<file path="src/rtl/timer_a_counter.sv">
// Timer_A counter core: clock-source select, two-stage prescaler, TAR counter with
// stop/up/continuous/up-down modes, and the TAIFG overflow flag.
module timer_a_counter #(
  parameter int TAR_W = 16
) (
  input  logic             MCLK,
  input  logic             reset,
  input  logic [1:0]       TASSEL,
  input  logic             TACLKen,
  input  logic             ACLKen,
  input  logic             SMCLKen,
  input  logic             INCLKen,
  input  logic [1:0]       ID,
  input  logic [2:0]       TAIDEX,
  input  logic [1:0]       MC,
  input  logic             TACLR,
  input  logic [TAR_W-1:0] TAxCCR0,
  input  logic             TARwrite,
  input  logic [TAR_W-1:0] TARin,
  input  logic             TAIFGclr,
  input  logic             TAIFGwr,
  input  logic             TAIFGwdata,
  output logic [TAR_W-1:0] TAR,
  output logic             TAdir,
  output logic             TAcount,
  output logic             wTAIFG
);

  localparam logic [1:0] MC_STOP = 2'b00;
  localparam logic [1:0] MC_UP   = 2'b01;
  localparam logic [1:0] MC_CONT = 2'b10;
  localparam logic [1:0] MC_UPDN = 2'b11;

  logic [TAR_W-1:0] r_tar;
  logic             r_dir;
  logic             r_count;
  logic             r_ifg;
  logic [2:0]       r_div1;
  logic [2:0]       r_div2;

  logic             w_tick;
  logic             w_adv;
  logic [2:0]       w_div1Lim;
  logic             w_div1Emit;
  logic             w_event;
  logic [TAR_W-1:0] w_tarInc;
  logic [TAR_W-1:0] w_tarDec;
  logic             w_goDown;
  logic [TAR_W-1:0] w_nextTar;
  logic             w_nextDir;
  logic             w_setIfg;
  logic             w_counted;
  logic             w_hwSet;

  always_comb begin
    w_tick = TACLKen;
    case (TASSEL)
      2'b00:   w_tick = TACLKen;
      2'b01:   w_tick = ACLKen;
      2'b10:   w_tick = SMCLKen;
      default: w_tick = INCLKen;
    endcase
  end

  always_comb begin
    w_div1Lim = 3'd0;
    case (ID)
      2'b00:   w_div1Lim = 3'd0;
      2'b01:   w_div1Lim = 3'd1;
      2'b10:   w_div1Lim = 3'd3;
      default: w_div1Lim = 3'd7;
    endcase
  end

  // Terminal counts use >= so a divider lowered mid-count still wraps cleanly.
  assign w_adv      = w_tick && (MC != MC_STOP);
  assign w_div1Emit = w_adv && (r_div1 >= w_div1Lim);
  assign w_event    = w_div1Emit && (r_div2 >= TAIDEX);

  always_ff @(posedge MCLK or posedge reset) begin
    if (reset) begin
      r_div1 <= 3'd0;
      r_div2 <= 3'd0;
    end else if (TACLR) begin
      r_div1 <= 3'd0;
      r_div2 <= 3'd0;
    end else if (w_adv) begin
      r_div1 <= (r_div1 >= w_div1Lim) ? 3'd0 : r_div1 + 3'd1;
      if (w_div1Emit)
        r_div2 <= (r_div2 >= TAIDEX) ? 3'd0 : r_div2 + 3'd1;
    end
  end

  assign w_tarInc = r_tar + TAR_W'(1);
  assign w_tarDec = r_tar - TAR_W'(1);
  // Up/down descends while flagged down (until 0) or when already at/above the period.
  assign w_goDown = r_dir ? (r_tar != '0) : (r_tar >= TAxCCR0);

  always_comb begin
    w_nextTar = r_tar;
    w_nextDir = r_dir;
    w_setIfg  = 1'b0;
    w_counted = 1'b0;
    if (w_event) begin
      w_counted = 1'b1;
      case (MC)
        MC_UP: begin
          w_nextDir = 1'b0;
          if (TAxCCR0 == '0) begin
            w_nextTar = '0;
            w_counted = 1'b0;
          end else if (r_tar >= TAxCCR0) begin
            w_nextTar = '0;
            w_setIfg  = 1'b1;
          end else begin
            w_nextTar = w_tarInc;
          end
        end
        MC_CONT: begin
          w_nextDir = 1'b0;
          w_nextTar = w_tarInc;
          w_setIfg  = &r_tar;
        end
        MC_UPDN: begin
          if (TAxCCR0 == '0) begin
            w_nextTar = '0;
            w_nextDir = 1'b0;
            w_counted = 1'b0;
          end else if (w_goDown) begin
            w_nextTar = w_tarDec;
            w_nextDir = (r_tar != TAR_W'(1));
            w_setIfg  = (r_tar == TAR_W'(1));
          end else begin
            w_nextTar = w_tarInc;
            w_nextDir = (w_tarInc == TAxCCR0);
          end
        end
        default: w_counted = 1'b0;
      endcase
    end
  end

  always_ff @(posedge MCLK or posedge reset) begin
    if (reset) begin
      r_tar   <= '0;
      r_dir   <= 1'b0;
      r_count <= 1'b0;
    end else begin
      r_count <= 1'b0;
      if (TACLR) begin
        r_tar <= '0;
        r_dir <= 1'b0;
      end else if (TARwrite) begin
        r_tar <= TARin;
      end else begin
        r_tar   <= w_nextTar;
        r_dir   <= w_nextDir;
        r_count <= w_counted;
      end
    end
  end

  // A count event pre-empted by TACLR or a TAR write cannot raise the flag.
  assign w_hwSet = w_setIfg && !TACLR && !TARwrite;

  always_ff @(posedge MCLK or posedge reset) begin
    if (reset)
      r_ifg <= 1'b0;
    else if (w_hwSet)
      r_ifg <= 1'b1;
    else if (TAIFGwr)
      r_ifg <= TAIFGwdata;
    else if (TAIFGclr)
      r_ifg <= 1'b0;
  end

  assign TAR     = r_tar;
  assign TAdir   = r_dir;
  assign TAcount = r_count;
  assign wTAIFG  = r_ifg;

endmodule

</file>
<file path="config.mk">
export PLATFORM = ihp-sg13g2
export DESIGN_NAME = timer_a_counter
export DESIGN_NICKNAME = d
export VERILOG_FILES = /design/src/rtl/timer_a_counter.sv
export SDC_FILE = /design/constraint.sdc
export NUM_CORES = 1
export LEC_CHECK = 0
export BUFFER_PORTS_ARGS = -buffer_cell sg13g2_buf_4
export CORE_ASPECT_RATIO = 0.8
export CORE_MARGIN = 25
export CORE_UTILIZATION = 30
export CTS_CLUSTER_DIAMETER = 200
export DETAILED_ROUTE_END_ITERATION = 8
export GPL_ROUTABILITY_DRIVEN = 0
export REMOVE_ABC_BUFFERS = 1
export SLEW_MARGIN = 0
export SYNTH_ARGS = -nofsm -noshare
export SYNTH_HDL_FRONTEND = slang
export SYNTH_SLANG_ARGS = --single-unit
</file>
<file path="constraint.sdc">
create_clock -name MCLK -period 4.3 [get_ports MCLK]
set_input_delay 0.86 -clock MCLK [delete_from_list [all_inputs] [get_ports MCLK]]
set_output_delay 0.86 -clock MCLK [all_outputs]
set_load 0.01 [all_outputs]
</file>
==> results of run 1 <==
==> layout by cell type, fill, tap and decap left out, types with 7 or more instances in the layout <==
master | synthesis | routed
nor2_1 | 38 | 38
nor3_1 | 17 | 17
nor4_1 | 11 | 11
a22oi_1 | 10 | 10
nand4_1 | 9 | 9
nand2b_1 | 30 | 30
and2_1 | 13 | 13
nor2b_1 | 16 | 16
and4_1 | 7 | 7
mux2_1 | 7 | 7
o21ai_1 | 33 | 33
nand3_1 | 13 | 13
buf_1 | 16 | 33
nand2_1 | 39 | 39
xnor2_1 | 17 | 17
dfrbpq_1 | 25 | 25
buf_4 | 5 | 70
a221oi_1 | 21 | 21
inv_1 | 23 | 26
a21oi_1 | 25 | 25
==> stage by stage <==
step | utilization | hold WS (ns)
2_1_floorplan | - | 0.262
3_3_place_gp | 0.352 | 0.281
3_5_place_dp | 0.352 | 0.291
4_1_cts | 0.359 | 0.299
5_1_grt | 0.359 | 0.321
6_report | 0.359 | 0.300
==> synth_stat cells, drive strengths merged <==
library cell,instances,share of area
a21o,6,0.014
a21oi,26,0.045
a221oi,21,0.056
a22oi,10,0.020
and2,14,0.024
and3,4,0.0094
and4,7,0.019
buf,41,0.092
dfrbpq,25,0.23
inv,23,0.023
mux2,7,0.023
mux4,1,0.0070
nand2,40,0.054
nand2b,30,0.050
nand3,13,0.022
nand3b,3,0.0070
nand4,9,0.018
nor2,40,0.055
nor2b,17,0.029
nor3,17,0.028
nor4,15,0.038
o21ai,33,0.055
or2,6,0.010
or3,5,0.012
or4,3,0.0080
xnor2,17,0.046
xor2,3,0.0080
==> metal layers <==
| layer | vias to the layer above | wire, µm | track usage |
|---|---|---|---|
| Metal4 | 0 | 522 | 0.000131 |
| Metal2 | 1484 | 7190 | 0.135 |
| Metal1 | 1687 | - | - |
| Metal3 | 103 | 6950 | 0.0982 |
| Metal5 | - | 0 | 0 |
==> power breakdown <==
part,internal (µW),switching [µW]
combinational,79.5,82.7
sequential,329,11.7
clock,88.0,60.9
total,497,155
==> layout make-up <==
| cell class | count | area (µm²) | area share |
|---|---|---|---|
| multi-input cells | 347 | 3570 | 0.565 |
| flip-flops and latches | 25 | 1220 | 0.194 |
| clock inverters | 3 | 16.3 | 0.00259 |
| inverters | 23 | 125 | 0.0199 |
| repair buffers | 103 | 1260 | 0.199 |
| clock buffers | 5 | 118 | 0.0187 |
==> logic make-up after synthesis <==
family / synth area share
and+or+nand+nor: 0.384
AOI/OAI and AO/OA: 0.190
buffers and inverters: 0.116
DFF: 0.226
xor gates and xnor gates: 0.0536
muxes: 0.0305
==> state kept, by name, indices dropped and copies added, names as in the netlist <==
name and cells:
TAcount 1, TAdir 1, r_div1 3, wTAIFG 1
TAR 16, r_div2 3
==> critical path, cell delays in order <==
cell and delay [ns]:
buf_4 0.07, nand2b_1 0.10, nand4_1 0.15, or4_1 0.24, and3_2 0.11, nor4_2 0.18, or2_1 0.15, buf_1 0.18
buf_1 0.19, buf_1 0.15, a21oi_1 0.08, and2_1 0.09, a221oi_1 0.14
==> worst max path at each step <==
stage	from	end	slack (ns)	cells after the start
6_report	TAxCCR0[5]	TAR[9]	1.62	13
5_1_grt	TAxCCR0[5]	TAR[9]	1.52	13
4_1_cts	TAxCCR0[5]	TAR[9]	1.66	13
3_5_place_dp	TAxCCR0[5]	TAR[9]	1.51	13
3_3_place_gp	TAxCCR0[7]	TAR[9]	1.61	13
2_1_floorplan	TAxCCR0[5]	TAR[4]	1.98	9
==> flow_summary.yaml, run 1 <==
logic_synthesis:
  netlist_area_um2: 5420
  ys_seq_elements: 25
  yosys_warnings: 1
  synth-seq-area-share: 0.226
  ys_types: 37
  synthCells: 436
  syn-mean-instance-area_um2: 12.4
clocking:
  cts.hold.buffers_added: 0
  clock-sinks: 25
  ctsRootBufferMaster: "buf_8"
  cts_setup_buffers: 0
  clockBufferDepth: 2
  cts_buffers: 5
  path_clk_slew_ns: 0.03
  clk_latency_ns: 0.15
  htreeDepth: 2
  cts_tree: "built"
  ctsResizeCount: 0
sta:
  layout_worst_path_cycle_share: 0.623
  worst_pin_slew_ns: 0.415
  fin_crit_ns: 2.68
  max-slew-margin-rel: 0.834
  fmax_ghz: 0.374
  drv_fanout: 0
  tns_ns: 0
  fin_ws_ns: 1.62
  slew_violations: 0
  hold_viol: 0
  fin_skew_ns: 0.00418
  rsz0062_at_grt: "no"
  setup_violations: 0
route:
  ant_nets: 0
  first_iter_violations: 255
  drc: 0
  wire_per_inst_um: 29.0
  avgViaCountPerCell: 6.47
  first_pass_iters: 4
  num_vias: 3274
  routed_wl_um: 14700
worst_hold_path:
  hp-class: "register to register"
  holdPathStages: 2
  hold_end: "r_div1[2]"
  min_from: "r_div1[2]"
power:
  vdd_drop_max_mv: 3.49
  p_leak_uw: 0.730
  total_power_uw: 653
  powerDensity_nw_per_um2: 104
worst_setup_path:
  crit_type: "input port to register"
  reg2reg_to: "TAR[9]"
  critPathCaptureType: "register"
  cp.required_ns: 4.30
  crit_fanout: 8
  arrival_ns: 2.67
  reg2reg_depth: 13
  r2r_start: "TAR[6]"
  rrSetupSlack_ns: 1.99
  worst_setup_path_start_kind: "input port"
placement:
  hpwl_um: 12500
  postPlaceCellArea_um2: 6170
  dp.cells: 498
  dpl_worst_slack_ns: 1.51
  io_buffer_count: 70
grt:
  grt_max_degree: 9
  antenna_found_initial: 0
  grt_pass1_vias: 3260
  grt.total_usage: 0.0574
  grt_pass1_wl_um: 22300
  grt-ovfl-total: 0
job:
  maxCapViolations: 0
floorplan:
  dieArea_um2: 34100
  rows: 31
  io_pins: 71
  start_util: 0.309
  nWellTaps: 0
  die_x_um: 200
  core_um2: 17500
  die_h_um: 170
status:
  status: "finished, final reports clean"
layout:
  n_antenna_cell: 0
  layout.cells.non_filler: 506
  nets: 557
  stdcell_area_um2: 6310
  drive_above_1_share: 0.170
  fill_cells: 1177
  area_growth_pct: 16.4
Power figures use the tool's default switching activity.
==> inputs of run 2 (changes only) <==
==> constraint.sdc (replaced) <==
create_clock -name MCLK -period 2.3 [get_ports MCLK]
set_input_delay 0.46 -clock MCLK [delete_from_list [all_inputs] [get_ports MCLK]]
set_output_delay 0.46 -clock MCLK [all_outputs]
set_load 0.01 [all_outputs]
==> flow_summary.yaml, run 2 (same netlist as run 1, synthesis figures left out) <==
sta:
  fmax_ghz: 0.480
  layout_worst_path_cycle_share: 0.905
  slew_violations: 0
  drv_fanout: 0
  fin_crit_ns: 2.08
  setup_violations: 0
  max-slew-margin-rel: 0.842
  fin_skew_ns: 0.00491
  worst_pin_slew_ns: 0.397
  rsz0062_at_grt: "no"
  hold_viol: 0
  tns_ns: 0
worst_setup_path:
  reg2reg_depth: 10
  slowest_delay_ns: 0.28
  path_cells: "buf_4, xnor2_1, nand4_1, nor3_1, or4_1, nor2b_2, buf_2, buf_1, a22oi_1, o21ai_1, or2_1"
  critPathCaptureType: "register"
  cp_slowest_cell: "nor3_1"
  r2r_start: "TAR[13]"
  crit_type: "input port to register"
  rrSetupSlack_ns: 0.27
  reg2reg_to: "TAR[7]"
  worst_setup_path_start_kind: "input port"
  crit_fanout: 8
  arrival_ns: 2.11
  cp.required_ns: 2.33
grt:
  grt.total_usage: 0.0577
  grt_pass1_vias: 3332
  antenna_found_initial: 0
  grt_max_degree: 9
  grt-ovfl-total: 0
  grt_pass1_wl_um: 22600
power:
  vdd_drop_max_mv: 1.33
  combPwrFrac: 0.248
  sequentialPowerShare: 0.523
  clkPwrFrac: 0.229
  total_power_uw: 1230
  power.switching_uw: 295
  p_leak_uw: 0.722
  p_sw_frac: 0.240
  powerDensity_nw_per_um2: 192
  p_int_uw: 930
layout:
  nets: 568
  layout_commonest_cell: "buf_4"
  n_antenna_cell: 0
  largest_register_ffs: 16
  mostFrequentLayoutCells: "70 x buf_4, 41 x buf_1, 39 x nand2_1"
  final_util: 0.364
  stdcell_area_um2: 6390
  area_growth_pct: 18.0
  drive_above_1_share: 0.172
clocking:
  cts_setup_buffers: 0
  path_clk_slew_ns: 0.03
  cts_tree: "built"
  clk_latency_ns: 0.14
  clockBufferDepth: 2
  cts_buffers: 5
  htreeDepth: 2
  cts.hold.buffers_added: 0
  ctsResizeCount: 0
  clock-sinks: 25
  ctsRootBufferMaster: "buf_8"
floorplan:
  core_um2: 17500
  io_pins: 71
  die_x_um: 200
  dieArea_um2: 34100
  start_util: 0.309
  rows: 31
  die_h_um: 170
  nWellTaps: 0
route:
  metal2_length_um: 7270
  metal4_length_um: 318
  wl_metal3_um: 7080
  first_iter_violations: 176
  routed_wl_um: 14700
  num_vias: 3282
  wire_per_inst_um: 28.5
  ant_nets: 0
  drc: 0
  first_pass_iters: 4
  avgViaCountPerCell: 6.35
placement:
  hpwl_um: 12600
  io_buffer_count: 70
  postPlaceCellArea_um2: 6260
worst_hold_path:
  hp-class: "register to register"
  holdPathStages: 2
  min_from: "r_div1[2]"
  hold_end: "r_div1[2]"
status:
  status: "finished, final reports clean"
job:
  maxCapViolations: 0
-- run 2: cell count changes in the layout (fill, tap and decap cells not counted), sizes merged --
cell / delta
buf: +11
-- run 2: metrics by stage --
| stage | instances | hold slack, ns | setup slack, ns |
|---|---|---|---|
| 5_1_grt | 517 | 0.314 | 0.0789 |
| 3_5_place_dp | 509 | 0.287 | 0.0944 |
| 2_1_floorplan | 395 | 0.262 | 0.376 |
| 6_report | 517 | 0.292 | 0.219 |
| 3_3_place_gp | 509 | 0.277 | 0.186 |
| 4_1_cts | 517 | 0.295 | 0.235 |
-- run 2: critical path: cells and delay by family --
family / cells / cell delay, ns
compound gates: 2 / 0.17
xor+xnor: 1 / 0.15
buf+inv: 3 / 0.34
simple gates: 5 / 1.00
-- run 2: area by class of cell --
class / instances / area, µm²
Sequential cell: 25 / 1220
Clock buffer: 5 / 118
Fill cell: 1183 / 11200
Timing Repair Buffer: 114 / 1340
Clock inverter: 3 / 16.3
Multi-Input combinational cell: 347 / 3570
Inverter: 23 / 125
-- run 2: power groups by stage --
stage,clock (µW),sequential [µW],combinational [µW]
4_1_cts,284,641,304
3_5_place_dp,0,646,302
3_3_place_gp,0,646,297
5_1_grt,305,643,335
6_report,281,641,304
2_1_floorplan,0,649,151
-- run 2: how the worst max path moves through the flow --
stage                     start      end  slack, ns
finish              TAxCCR0[15]   TAR[7]       0.22
detailed placement  TAxCCR0[15]   TAR[7]       0.09
floorplan            TAxCCR0[5]   TAR[4]       0.38
CTS                 TAxCCR0[15]   TAR[7]       0.24
global route        TAxCCR0[15]  TAR[11]       0.08
global placement     TAxCCR0[7]   TAR[3]       0.19
-- run 2: metal layers --
metal / GRT usage / vias up / part of all wire
Metal2: 0.132 / 1487 / 0.49
Metal3: 0.102 / 80 / 0.48
Metal1: - / 1712 / -
Metal4: 0 / 3 / 0.022
Metal5: 0 / - / 0.0045
==> inputs of run 3 (changes only) <==
==> constraint.sdc (replaced) <==
create_clock -name MCLK -period 2.3 [get_ports MCLK]
set_input_delay 0.115 -clock MCLK [delete_from_list [all_inputs] [get_ports MCLK]]
set_output_delay 0.115 -clock MCLK [all_outputs]
set_load 0.01 [all_outputs]
==> flow_summary.yaml, run 3 (same netlist as run 1, synthesis figures left out) <==
worst_setup_path:
  crit_fanout: 8
  r2r_start: "TAR[13]"
  path_cells: "buf_1, nor4_1, and3_1, nand3_1, nand2b_1, a21oi_2, or2_1, buf_1, a22oi_1, or2_1, a221oi_1"
  crit_start: "TAR[13]"
  worst_setup_path_start_kind: "register"
  path_buf_inv: 2
  slowest_delay_ns: 0.23
  arrival_ns: 2.04
  cp.required_ns: 2.29
  critPathCaptureType: "register"
  cp_slowest_cell: "dfrbpq_1"
  reg2reg_depth: 11
  rrSetupSlack_ns: 0.25
  reg2reg_to: "TAR[3]"
  cpLargestDelayFamily: "simple AND/OR/NAND/NOR gates"
  crit_type: "register to register"
clocking:
  clock-sinks: 25
  cts.hold.buffers_added: 0
  ctsRootBufferMaster: "buf_8"
  cts_buffers: 5
  clockBufferDepth: 2
  path_clk_slew_ns: 0.03
  htreeDepth: 2
  clk_latency_ns: 0.15
  ctsResizeCount: 0
  cts_setup_buffers: 0
  cts_tree: "built"
sta:
  hold_viol: 0
  rsz0062_at_grt: "no"
  fin_crit_ns: 2.05
  fmax_ghz: 0.488
  slew_violations: 0
  fin_ws_ns: 0.249
  drv_fanout: 0
  setup_violations: 0
  max-slew-margin-rel: 0.856
  whs_ns: 0.147
  tns_ns: 0
  worst_pin_slew_ns: 0.362
  layout_worst_path_cycle_share: 0.892
  fin_skew_ns: 0.00703
placement:
  hpwl_um: 12900
  dp.cells: 500
  io_buffer_count: 70
  dpl_worst_slack_ns: 0.312
  postPlaceCellArea_um2: 6190
worst_hold_path:
  min_from: "TACLR"
  hp-class: "input port to register"
  hold_end: "TAR[9]"
  holdPathStages: 2
floorplan:
  start_util: 0.309
  die_h_um: 170
  nWellTaps: 0
  dieArea_um2: 34100
  core_um2: 17500
  io_pins: 71
  rows: 31
  die_x_um: 200
layout:
  nets: 559
  area_growth_pct: 16.7
  layout.cells.non_filler: 508
  drive_above_1_share: 0.169
  multi_input_area_um2: 3570
  stdcell_area_um2: 6320
  n_antenna_cell: 0
  seq_area_um2: 1220
  mostFrequentLayoutCells: "70 x buf_4, 39 x nand2_1, 38 x nor2_1"
  fill_cells: 1172
  largest_register_ffs: 16
  layout_commonest_cell: "buf_4"
power:
  p_leak_uw: 0.730
  powerDensity_nw_per_um2: 195
  vdd_drop_max_mv: 4.41
route:
  wire_per_inst_um: 29.8
  first_pass_iters: 5
  num_vias: 3329
  routed_wl_um: 15100
  drc: 0
  first_iter_violations: 270
  ant_nets: 0
  avgViaCountPerCell: 6.55
status:
  status: "finished, final reports clean"
grt:
  grt_max_degree: 9
  antenna_found_initial: 0
  grt_pass1_wl_um: 23000
  grt.total_usage: 0.0593
  grt_pass1_vias: 3344
  grt-ovfl-total: 0
job:
  maxCapViolations: 0
run 3: changes by cell type in the layout (fill, tap and decap cells not counted), sizes merged:
cell | previous run | this run
buf | 119 | 110
run 3: metrics by stage:
step / util / power, µW
3_3_place_gp: 0.352 / 942
4_1_cts: 0.360 / 1240
2_1_floorplan: - / 800
5_1_grt: 0.360 / 1290
3_5_place_dp: 0.352 / 947
6_report: 0.360 / 1230
run 3: cell type report:
| type | count | area share |
|---|---|---|
| inverters | 23 | 0.0198 |
| multi-input cells | 347 | 0.564 |
| flip-flops and latches | 25 | 0.194 |
| repair buffers | 105 | 0.201 |
| clock buffers | 5 | 0.0187 |
| clock inverters | 3 | 0.00258 |
run 3: worst register-to-register path: cells and delay by family, from the launching register on:
kind	cells	stage delay, ns
AND/OR/NAND/NOR	6	0.90
AO/OA/AOI/OAI	3	0.37
buffers and inverters	2	0.38
flip-flops	1	0.23
run 3: how the worst max path moves through the flow:
stage / slack, ns / depth (start not counted) / to
finish: 0.25 / 11 / TAR[3]
global route: 0.05 / 8 / TAR[1]
CTS: 0.29 / 9 / TAR[3]
detailed placement: 0.31 / 10 / TAR[3]
global placement: 0.29 / 11 / TAR[3]
floorplan: 0.54 / 9 / TAR[4]
run 3: per-layer routing:
layer / routed length [µm] / vias to the layer above / GRT usage / part of all wire
Metal1: - / 1692 / - / -
Metal2: 7310 / 1503 / 0.140 / 0.48
Metal3: 7190 / 132 / 0.101 / 0.48
Metal4: 629 / 2 / 0.000131 / 0.042
Metal5: 7 / - / 0 / 0.00046
run 3: power by group:
group | total (µW) | switching, µW | internal [µW]
registers | 637 | 22.1 | 615
clock network | 286 | 121 | 165
logic | 308 | 159 | 149
